==> config.mk <==
export PLATFORM = asap7
export DESIGN_NAME = mem_burst_fsm
export DESIGN_NICKNAME = d
export VERILOG_FILES = /design/src/rtl/mem_burst_fsm.sv
export SDC_FILE = /design/constraint.sdc
export NUM_CORES = 1
export LEC_CHECK = 0
export BUFFER_PORTS_ARGS = -buffer_cell BUFx2_ASAP7_75t_R
export CAP_MARGIN = 20
export CORE_MARGIN = 1.5
export CORE_UTILIZATION = 23
export CORNER = TC
export CTS_BUF_LIST = BUFx2_ASAP7_75t_R
export DETAILED_ROUTE_END_ITERATION = 16
export SLEW_MARGIN = 20
export SYNTH_ARGS = -nofsm -noshare
export SYNTH_HDL_FRONTEND = slang
export SYNTH_SLANG_ARGS = --single-unit
==> constraint.sdc <==
# times in ps, capacitances in fF
create_clock -name clk -period 570 [get_ports clk]
set_clock_uncertainty 20 [all_clocks]
set_input_delay 0 -clock clk [delete_from_list [all_inputs] [get_ports clk]]
set_output_delay 0 -clock clk [all_outputs]
set_load 2 [all_outputs]
==> src/rtl/mem_burst_fsm.sv <==
// Multi-beat memory access sequencer: IDLE->ACTIVE handshake, then a burst of
// write or read strobes with optional wait states, address wrap and cs-drop abort.
module mem_burst_fsm #(
    parameter int unsigned ADDR_W   = 8,
    parameter int unsigned LEN_W    = 4,
    parameter int unsigned WAIT_CYC = 1
) (
    input  logic              clk,
    input  logic              reset,
    input  logic              cs,
    input  logic              wr_en,
    input  logic              rd_en,
    input  logic [ADDR_W-1:0] addr_in,
    input  logic [LEN_W-1:0]  len_in,
    output logic              wr_enb,
    output logic              rd_enb,
    output logic [ADDR_W-1:0] mem_addr,
    output logic              busy,
    output logic              done,
    output logic              err
);

    localparam int unsigned WAIT_W    = (WAIT_CYC > 1) ? $clog2(WAIT_CYC) : 1;
    localparam int unsigned WAIT_LOAD = (WAIT_CYC > 0) ? WAIT_CYC - 1 : 0;

    typedef enum logic [2:0] {
        S_IDLE,
        S_ACTIVE,
        S_WRITE,
        S_READ,
        S_WAIT,
        S_DONE
    } state_t;

    state_t              state, state_nx;
    logic [ADDR_W-1:0]   addr_nx;
    logic [LEN_W-1:0]    beats_q, beats_nx;
    logic [WAIT_W-1:0]   wait_q, wait_nx;
    logic                dir_wr_q, dir_wr_nx;
    logic                err_nx;

    // State, datapath and registered Moore outputs (decoded from the next state)
    always_ff @(posedge clk or posedge reset) begin
        if (reset) begin
            state    <= S_IDLE;
            mem_addr <= '0;
            beats_q  <= '0;
            wait_q   <= '0;
            dir_wr_q <= 1'b0;
            wr_enb   <= 1'b0;
            rd_enb   <= 1'b0;
            busy     <= 1'b0;
            done     <= 1'b0;
            err      <= 1'b0;
        end else begin
            state    <= state_nx;
            mem_addr <= addr_nx;
            beats_q  <= beats_nx;
            wait_q   <= wait_nx;
            dir_wr_q <= dir_wr_nx;
            wr_enb   <= (state_nx == S_WRITE);
            rd_enb   <= (state_nx == S_READ);
            busy     <= (state_nx != S_IDLE);
            done     <= (state_nx == S_DONE);
            err      <= err_nx;
        end
    end

    // Next-state and datapath update
    always_comb begin
        state_nx  = state;
        addr_nx   = mem_addr;
        beats_nx  = beats_q;
        wait_nx   = wait_q;
        dir_wr_nx = dir_wr_q;
        err_nx    = 1'b0;

        case (state)
            S_IDLE: begin
                if (cs && !wr_en && !rd_en) begin
                    state_nx = S_ACTIVE;
                end
            end

            S_ACTIVE: begin
                if (cs && wr_en) begin
                    state_nx  = S_WRITE;
                    addr_nx   = addr_in;
                    beats_nx  = len_in;
                    dir_wr_nx = 1'b1;
                end else if (cs && rd_en) begin
                    state_nx  = S_READ;
                    addr_nx   = addr_in;
                    beats_nx  = len_in;
                    dir_wr_nx = 1'b0;
                end else begin
                    state_nx = S_IDLE;
                end
            end

            S_WRITE, S_READ: begin
                if (!cs) begin
                    state_nx = S_IDLE;
                    beats_nx = '0;
                    err_nx   = 1'b1;
                end else if (beats_q == '0) begin
                    state_nx = S_DONE;
                end else if (WAIT_CYC == 0) begin
                    addr_nx  = ADDR_W'(mem_addr + 1'b1);
                    beats_nx = LEN_W'(beats_q - 1'b1);
                end else begin
                    state_nx = S_WAIT;
                    wait_nx  = WAIT_W'(WAIT_LOAD);
                end
            end

            S_WAIT: begin
                if (!cs) begin
                    state_nx = S_IDLE;
                    beats_nx = '0;
                    err_nx   = 1'b1;
                end else if (wait_q == '0) begin
                    state_nx = dir_wr_q ? S_WRITE : S_READ;
                    addr_nx  = ADDR_W'(mem_addr + 1'b1);
                    beats_nx = LEN_W'(beats_q - 1'b1);
                end else begin
                    wait_nx = WAIT_W'(wait_q - 1'b1);
                end
            end

            S_DONE: begin
                state_nx = S_IDLE;
            end

            default: begin
                state_nx = S_IDLE;
            end
        endcase
    end

endmodule

==> results by group, run 1 <==
Clocking
  – Clock Latency Late Sink: 48 ps
  – CTS sink cnt: 21
  – CTS tree: built
  – Clock-pin slew on the worst setup and hold paths: about 37 ps
  – Maximum root-to-sink buffer count: 2
  – Num CTS Buffers: 3
  – Post-CTS sizing: 0
  – H-tree depth: 1
  – CTS root buffer: BUFx2

GRT
  – Grt ovf: 0
  – Number of global-route vias before repair: 1618
  – GRT Util Overall: 3.77%
  – Largest net degree at the start of global routing: 22
  – Global-route wire length before repair: roughly 740 um

STA
  – Max Clock Freq: 3020 MHz
  – Worst Tran Pin Value: roughly 180 ps
  – Final period utilization: just under 60%
  – Slew HR: 42.3%
  – Final Hold Fails: 0
  – Setup TNS: 0 ps
  – Final setup viols: 0
  – RSZ-0062 raised after global routing: no
  – Final worst path period need: 331 ps
  – Fin. max-slew vios: 0

Layout
  – Final Cell Area: ~27 um2
  – Fillers: 446
  – # nets final: roughly 250
  – Share of layout cells above drive strength 1: a little under half
  – Final core area utilization: 33.3%
  – N_diodes: 0
  – Layout Area Growth over Synthesis: 40.7%

Logic synthesis
  – Mapped Cells: 135
  – Post-synth cell types: 35
  – Synth warnings: 1
  – Number of synthesized register bits: 21
  – Syn Std Cell Area: 19.3 um2
  – Sequential element share of the synthesized area: 41.3%
  – Synthesized area per cell: roughly 0.14 um2

Detailed routing
  – M3 wire len: 222 um
  – M2 WL: 175 um
  – Remaining DRCs: 0
  – Starting DRC count in detailed routing: 33
  – 1st-pass router iterations: 2
  – Post-DRT Antenna Nets: 0
  – Wirelength per Cell: 1.52 um
  – Routed via count: 1708
  – DR WL M4: 35 um
  – Total Wirelength: around 450 um
  – Via density per instance: ~5.8

Placed design
  – Routability Congestion: 0.526
  – Dpl hpwl: 327 um
  – Port buffer count: 29
  – Placed cell areas: about 23 um2

Floorplan
  – Cell Rows: 33
  – Top-Level Pins: 30
  – Die Y: 12.2 um
  – Initial core utilization: 23.7%
  – Die area: 148 um2
  – Die X: 12.2 um
  – Core Box Area: between 80 and 90 um2

Setup path
  – Crit path required time: around 600 ps
  – Startpoint Class: flip-flop
  – CP max FO: 15
  – Crit path DAT: about 360 ps
  – Critical path type: flip-flop to flip-flop
  – CP endpoint kind: flip-flop

Pwr
  – Power Density: 5900 nW/um2
  – Total power: 0.000160 W
  – Leak pwr: 18.7 nW
  – Peak VDD IR: 0.970 mV

Worst hold path
  – Worst min-delay path class: input port to asynchronous set/reset pin

Status
  – Status: complete, no violations

Flow run
  – Total of max-cap violations: 0
-- cell usage in the layout (no fill, tap or decap), types with 3 or more instances in the layout --
master and count:
AO32x1 7, DFFASRHQNx1 21, AO22x1 5, OR3x1 7, AOI21x1 3, AND5x1 3
OR4x1 3, TIEHIx1 21, INVx1 24, BUFx2 85, AO21x1 4, OAI22x1 4
AO22x2 5, AOI22x1 5, OA21x2 3, NOR2x1 3, AND3x1 5
-- layout make-up --
type	instances	area [um2]	area share (%)
Clock inverter	1	0.0583	0.215
Clock buffer	3	0.219	0.807
Multi-Input combinational cell	78	8.92	32.9
Tap cell	66	1.92	7.10
Tie cell	21	0.919	3.39
Timing Repair Buffer	82	5.98	22.1
Sequential cell	21	7.96	29.4
Inverter	25	1.12	4.14
-- per-stage QoR --
step / std cells / setup slack, ps / hold WS (ps)
after detailed placement: 240 / 254 / 8.39
after CTS: 295 / 243 / 0.289
after global routing: 297 / 228 / 4.71
after floorplan: 155 / 312 / -12.1
final: 297 / 239 / 6.03
after global placement: 240 / 258 / 7.76
-- worst paths after layout --
check,from,end,slack [ps],cells after the start
min in group clk,rd_en,dir_wr_q,7,6
min reg2reg,beats_q[3],beats_q[3],49,2
max reg2reg,state[1],mem_addr[7],239,5
max,state[1],mem_addr[7],239,5
max in group asynchronous,reset,mem_addr[5],492,4
min,reset,mem_addr[3],6,4
-- what timing repair did --
item	4_1_cts	5_1_grt
hold endpoints to repair	39	2
setup buffers	0	0
hold buffers	51	2
-- power breakdown --
group          switching (W)   total, W  internal, W
registers          0.0000174  0.0000732    0.0000558
clock network      0.0000141  0.0000200   0.00000594
logic              0.0000302  0.0000667    0.0000366
-- cell families (layout without fill, tap and decap cells) --
kind of cell	count (synthesis)	count (layout)	synth area share, %
AO/OA/AOI/OAI	41	41	26.9
flip-flops	21	21	41.3
other	1	21	0.227
buffers and inverters	35	111	12.1
AND/OR/NAND/NOR	36	36	18.5
XOR/XNOR	1	1	0.833
-- metal layers --
layer  track usage, %  up-vias  share of wire, %
M7                  0        -                 0
M2               8.62      930                39
M6                  0        0                 0
M3               7.40       96                49
M1                  -      662                 -
M5               1.07        0               4.0
M4               1.23       20               7.7
-- Yosys cell counts --
library cell | count | area, um2
AOI22x1 | 5 | 0.729
BUFx2 | 3 | 0.219
NOR2x1 | 3 | 0.262
AND3x1 | 5 | 0.437
OR5x1 | 2 | 0.233
AND5x1 | 3 | 0.350
OR3x1 | 7 | 0.612
AO22x2 | 5 | 0.729
BUFx4f | 1 | 0.117
AOI21x1 | 3 | 0.350
NAND2x1 | 2 | 0.175
OA21x2 | 3 | 0.306
BUFx3 | 2 | 0.175
BUFx12f | 1 | 0.262
OAI21x1 | 2 | 0.233
OR4x2 | 1 | 0.117
INVx1 | 24 | 1.05
INVx3 | 1 | 0.0729
DFFASRHQNx1 | 21 | 7.96
OR2x2 | 2 | 0.175
AO221x1 | 1 | 0.146
AND4x2 | 2 | 0.233
TIEHIx1 | 1 | 0.0437
NAND2x2 | 2 | 0.292
AO22x1 | 5 | 0.656
AO32x1 | 7 | 0.816
BUFx6f | 3 | 0.437
AND2x2 | 2 | 0.175
AO33x2 | 1 | 0.146
AND4x1 | 2 | 0.204
AO21x1 | 4 | 0.350
XOR2x2 | 1 | 0.160
OAI22x1 | 4 | 0.583
OA22x2 | 1 | 0.146
OR4x1 | 3 | 0.306
-- critical path: stages, from the launching register on --
cell         delay, ps
DFFASRHQNx1        100
INVx1               41
OR3x1               73
AO32x1              51
BUFx2               19
AO22x2              25
-- sequential cells by signal, summed over array words and instances, names as in the netlist --
| register | cells |
|---|---|
| beats_q | 4 |
| busy | 1 |
| dir_wr_q | 1 |
| done | 1 |
| err | 1 |
| mem_addr | 8 |
| rd_enb | 1 |
| state | 3 |
| wr_enb | 1 |
(Power assumes the default switching activity.)
==> inputs of run 2 (changes only) <==
Clock period 570 ps to 280 ps, I/O delays scaled along.
==> run 2 against run 1 <==
Compared with the run above:
- combinational power increased by 140%
- first-iteration DRC count decreased by 48%
- clock power increased by 110%
- maximum frequency increased by 20%
- utilization increased by 2.1 points
- non-clock buffer count increased by 18
- critical path depth unchanged
- global-route usage increased by 0.14 points
- final area increased by 6.2%
==> results by group, run 2 (synthesized netlist as in run 1, its figures left out) <==
STA
  – Slew HR: 42.9%
  – RSZ-0062 raised after global routing: yes
  – Max Clock Freq: around 3600 MHz
  – Final period utilization: 98.7%
  – Final setup viols: 0
  – Final worst path period need: approximately 280 ps
  – Setup TNS: 0 ps
  – Fin. max-slew vios: 0
  – Worst Tran Pin Value: between 150 and 200 ps
  – Hold slack final: a little under 5 ps
  – Final Hold Fails: 0

Detailed routing
  – Total Wirelength: 479 um
  – Routed via count: roughly 1800
  – M3 wire len: 229 um
  – M2 WL: about 190 um
  – Remaining DRCs: 0
  – Post-DRT Antenna Nets: 0
  – 1st-pass router iterations: 4
  – DR WL M4: 39 um
  – Wirelength per Cell: approximately 1.5 um
  – Starting DRC count in detailed routing: 17
  – Via density per instance: roughly 5.7

Clocking
  – Num CTS Buffers: 3
  – CTS tree: built
  – CTS root buffer: BUFx2
  – CTS sink cnt: 21
  – H-tree depth: 1
  – Clock-pin slew on the worst setup and hold paths: 38 ps
  – Clock Latency Late Sink: 49 ps
  – Maximum root-to-sink buffer count: 2

Pwr
  – Peak VDD IR: 1.84 mV
  – Power Density: 11800 nW/um2
  – Total power: 0.000340 W
  – Clock network power share: between 10% and 20%
  – Combinational power share: between 40% and 50%
  – Leak pwr: 22.2 nW
  – Seq pwr share: 40.3%
  – Sw Share: 37.8%
  – Psw: 0.000128 W
  – Internal power: roughly 0.00021 W

Layout
  – Largest register FFs: 8
  – Most frequent cells in the layout: BUFx2 (83), INVx1 (24), DFFASRHQNx1 (21), TIEHIx1 (21), BUFx3 (19)
  – N_diodes: 0
  – Reg with most FFs: mem_addr
  – Share of layout cells above drive strength 1: 51.0%
  – Layout Area Growth over Synthesis: 49.5%
  – Commonest non-fill, non-tap cell in the layout: BUFx2
  – Top flop regs: mem_addr x8, beats_q x4, state x3
  – # nets final: 267

Setup path
  – Reg2reg path depth: 5
  – Worst R2R Start: state[1]
  – CP endpoint kind: flip-flop
  – Crit path DAT: 291 ps
  – Critical path type: flip-flop to flip-flop
  – Startpoint Class: flip-flop
  – Critical path endpoint: beats_q[3]
  – CP max FO: 11
  – Worst Setup SP: state[1]
  – FF-to-FF End: beats_q[3]
  – FF-to-FF setup slack: 4 ps
  – Crit path required time: 294 ps

Floorplan
  – Cell Rows: 33
  – Top-Level Pins: 30
  – Die X: 12.2 um
  – Die area: 148 um2
  – Core Box Area: 81.3 um2
  – Initial core utilization: around a quarter
  – Die Y: 12.2 um

Placed design
  – Port buffer count: 29
  – Routability Congestion: 0.537
  – Dpl hpwl: 345 um

GRT
  – Global-route wire length before repair: 771 um
  – Grt ovf: 0
  – Number of global-route vias before repair: 1740
  – GRT Util Overall: 3.91%
  – Largest net degree at the start of global routing: 22

Flow run
  – Total of max-cap violations: 0

Worst hold path
  – Worst min-delay path class: input port to asynchronous set/reset pin

Status
  – Status: complete, no violations
## run 2: changes by cell type in the layout (fill, tap and decap cells not counted)
| cell | delta |
|---|---|
| AND3x2 | +1 |
| BUFx2 | -2 |
| BUFx6f | +1 |
| BUFx3 | +19 |
| OR3x1 | -1 |
| OR3x2 | +1 |
| AND3x1 | -1 |
## run 2: power by group through the flow
stage	Sequential (W)	Clock [W]	Combinational (W)
finish	0.000137	0.0000412	0.000162
global route	0.000139	0.0000456	0.000171
CTS	0.000137	0.0000420	0.000160
detailed placement	0.000140	0	0.000144
global placement	0.000139	0	0.000145
floorplan	0.000145	0	0.0000900
## run 2: critical path, cell delays in order, from the launching register on
cell	delay [ps]
DFFASRHQNx1	85
BUFx3	33
AND4x2	53
AO32x1	30
BUFx2	18
AO22x2	22
## run 2: worst min-delay path by stage
stage                           from           to  slack (ps)  cells after the start
final                          reset  mem_addr[1]           5                      4
after detailed placement  addr_in[4]  mem_addr[4]           8                      3
after floorplan                wr_en     dir_wr_q         -12                      1
after global placement    addr_in[4]  mem_addr[4]           8                      3
after CTS                  len_in[0]   beats_q[0]         0.4                      5
after global routing       len_in[1]   beats_q[1]           2                      5
## run 2: layer usage
layer / GRT usage [%] / share of wire (%) / vias to the layer above
M4: 1.12 / 8.1 / 20
M7: 0 / 0 / -
M2: 8.93 / 39 / 964
M5: 1.35 / 4.6 / 0
M3: 7.65 / 48 / 99
M6: 0 / 0 / 0
M1: - / - / 698
## run 2: layout make-up
type                            count  area, um2
Clock inverter                      1     0.0583
Inverter                           25       1.12
Multi-Input combinational cell     78       8.95
Tap cell                           66       1.92
Fill cell                         455       52.5
Tie cell                           21      0.919
Timing Repair Buffer              100       7.64
Sequential cell                    21       7.96
Clock buffer                        3      0.219
## run 2: repair_timing
item / CTS / global route
hold endpoints to repair: 39 / 1
setup buffers: 0 / 5
gates resized for setup: 0 / 2
hold buffers: 50 / 1
setup endpoints to repair: 0 / 2
## run 2: per-stage QoR
stage	area [um2]	setup WS, ps	cells	utilization [%]
finish	28.8	3.58	315	35.4
global route	28.8	-0.555	315	35.4
CTS	28.3	3.73	309	34.7
detailed placement	24.3	17.9	255	29.9
global placement	24.3	18.1	255	29.9
floorplan	20.1	21.8	155	-
==> inputs of run 3 (changes only) <==
Settings changed: BUFFER_PORTS_ARGS -buffer_cell BUFx2_ASAP7_75t_R to -buffer_cell BUFx4_ASAP7_75t_R.
==> run 3 against run 2 <==
Compared with the run above:
- final area shrank 1.7%
- flip-flop and latch count unchanged
- utilization shrank 0.61 points
- wire length down 2.7%
- worst setup slack better by 6.6 ps
- first-iteration DRC count up 47%
- via count fell by 3.8%
- global-route usage decreased by 0.051 points
- critical path depth stayed put
- sequential share of layout area rose by 0.48 points
- die area did not move
- critical endpoint is now mem_addr[6]
- highest routed layer unchanged
==> results by group, run 3 (synthesized netlist as in run 1, its figures left out) <==
Status
  – Status: complete, no violations

Clocking
  – Post-CTS Setup Inserts: 0
  – Post-CTS sizing: 0
  – Clock-pin slew on the worst setup and hold paths: 37 ps
  – Num CTS Buffers: 3
  – Clock Latency Late Sink: 48 ps
  – CTS root buffer: BUFx2
  – Maximum root-to-sink buffer count: 2
  – CTS sink cnt: 21
  – H-tree depth: 1
  – CTS tree: built

Placed design
  – Routability Congestion: between 0.5 and 0.6
  – Placed insts: 255
  – Port buffer count: 29
  – Dpl hpwl: 348 um

Layout
  – Fillers: 423
  – N_diodes: 0
  – Top flop regs: mem_addr x8, beats_q x4, state x3
  – Layout Area Growth over Synthesis: 46.9%
  – # nets final: 250
  – Share of layout cells above drive strength 1: 46.6%
  – Storage cell area: 7.96 um2
  – Cell Count, Final, Fillers Out: 298
  – Most frequent cells in the layout: BUFx2 (42), BUFx4 (29), INVx1 (24)
  – Reg with most FFs: mem_addr
  – Largest register FFs: 8
  – Final core area utilization: 34.8%
  – Multi-input logic area: 8.92 um2
  – Commonest non-fill, non-tap cell in the layout: BUFx2

Detailed routing
  – Remaining DRCs: 0
  – M3 wire len: 227 um
  – Highest metal used: M5
  – 1st-pass router iterations: 4
  – DR WL M4: 37 um
  – Via density per instance: 5.75
  – Post-DRT Antenna Nets: 0
  – Starting DRC count in detailed routing: 25
  – Routed via count: 1714
  – Wirelength per Cell: 1.56 um
  – M2 WL: 183 um
  – Total Wirelength: 466 um

GRT
  – Global-route wire length before repair: 761 um
  – GRT Util Overall: 3.86%
  – Grt ovf: 0
  – Number of global-route vias before repair: ~1700
  – Largest net degree at the start of global routing: 22

Setup path
  – Crit path required time: slightly above 300 ps
  – FF-to-FF End: mem_addr[6]
  – Critical path type: flip-flop to flip-flop
  – Crit path DAT: 296 ps
  – Reg2reg path depth: 5
  – Startpoint Class: flip-flop
  – FF-to-FF setup slack: just over 10 ps
  – CP endpoint kind: flip-flop
  – Worst R2R Start: mem_addr[0]
  – CP max FO: 4
  – Worst Setup SP: mem_addr[0]

Floorplan
  – Initial core utilization: 23.7%
  – Top-Level Pins: 30
  – Die Y: ~12 um
  – Die X: 12.2 um
  – Die area: 148 um2
  – Cell Rows: 33
  – Core Box Area: 81.3 um2

Flow run
  – Total of max-cap violations: 0

Worst hold path
  – Worst hold path cell count: 6
  – Worst min-delay path class: input port to flip-flop
  – Hold Startpoint: addr_in[1]
  – Hold Crit Endpoint: mem_addr[1]

STA
  – RSZ-0062 raised after global routing: no
  – Slew HR: 43.8%
  – Setup TNS: 0 ps
  – Fin. max-slew vios: 0
  – Max Clock Freq: between 3000 and 4000 MHz
  – Final period utilization: 96.4%
  – Final Hold Fails: 0
  – Worst Tran Pin Value: 180 ps
  – Hold slack final: 3.71 ps
  – Final worst path period need: 270 ps
  – Final setup viols: 0

Pwr
  – Power Density: 12200 nW/um2
  – Psw: 0.000126 W
  – Leak pwr: 22.0 nW
  – Clock network power share: 11.7%
  – Peak VDD IR: 1.77 mV
  – Combinational power share: between 40% and 50%
  – Sw Share: 36.6%
  – Internal power: 0.000219 W
  – Seq pwr share: 39.6%
## run 3: worst max-delay path: stages (launching register included)
cell         delay, ps
DFFASRHQNx1         68
OR5x1               65
OR5x1               62
OAI22x1             19
BUFx2               24
AOI22x1             10
## run 3: area by class of cell
| class | instances | area share, % |
|---|---|---|
| Clock inverter | 1 | 0.206 |
| Multi-Input combinational cell | 78 | 31.5 |
| Inverter | 25 | 3.97 |
| Sequential cell | 21 | 28.1 |
| Clock buffer | 3 | 0.773 |
| Tie cell | 21 | 3.25 |
| Tap cell | 66 | 6.80 |
| Timing Repair Buffer | 83 | 25.3 |
## run 3: what timing repair did
| action | CTS | global route |
|---|---|---|
| hold buffers | 39 | 0 |
| endpoints found under the setup margin | 0 | 0 |
| endpoints found under the hold margin | 39 | 0 |
## run 3: per-layer routing
layer	GRT usage (%)	up-vias
M7	0	-
M5	1.18	0
M2	8.65	954
M6	0	0
M4	1.28	18
M3	7.67	78
M1	-	664
## run 3: stage by stage
step	setup slack [ps]	instance area (um2)	total power, W
floorplan	21.8	20.1	0.000235
global placement	18.1	25.2	0.000296
detailed placement	17.9	25.2	0.000297
CTS	12.4	28.3	0.000347
global route	3.54	28.3	0.000362
finish	10.2	28.3	0.000345
## run 3: power groups by stage
stage	Clock, W	Sequential (W)	Combinational (W)
after floorplan	0	0.000145	0.0000900
after global placement	0	0.000139	0.000157
after detailed placement	0	0.000140	0.000158
after CTS	0.0000413	0.000137	0.000169
after global routing	0.0000450	0.000139	0.000178
final	0.0000405	0.000137	0.000168
## run 3: how the worst max path moves through the flow
| stage | endpoint | slack (ps) | depth (start not counted) |
|---|---|---|---|
| 2_1_floorplan | mem_addr[1] | 22 | 6 |
| 3_3_place_gp | state[1] | 18 | 4 |
| 3_5_place_dp | state[1] | 18 | 4 |
| 4_1_cts | rd_enb | 12 | 4 |
| 5_1_grt | state[1] | 4 | 4 |
| 6_report | mem_addr[6] | 10 | 5 |
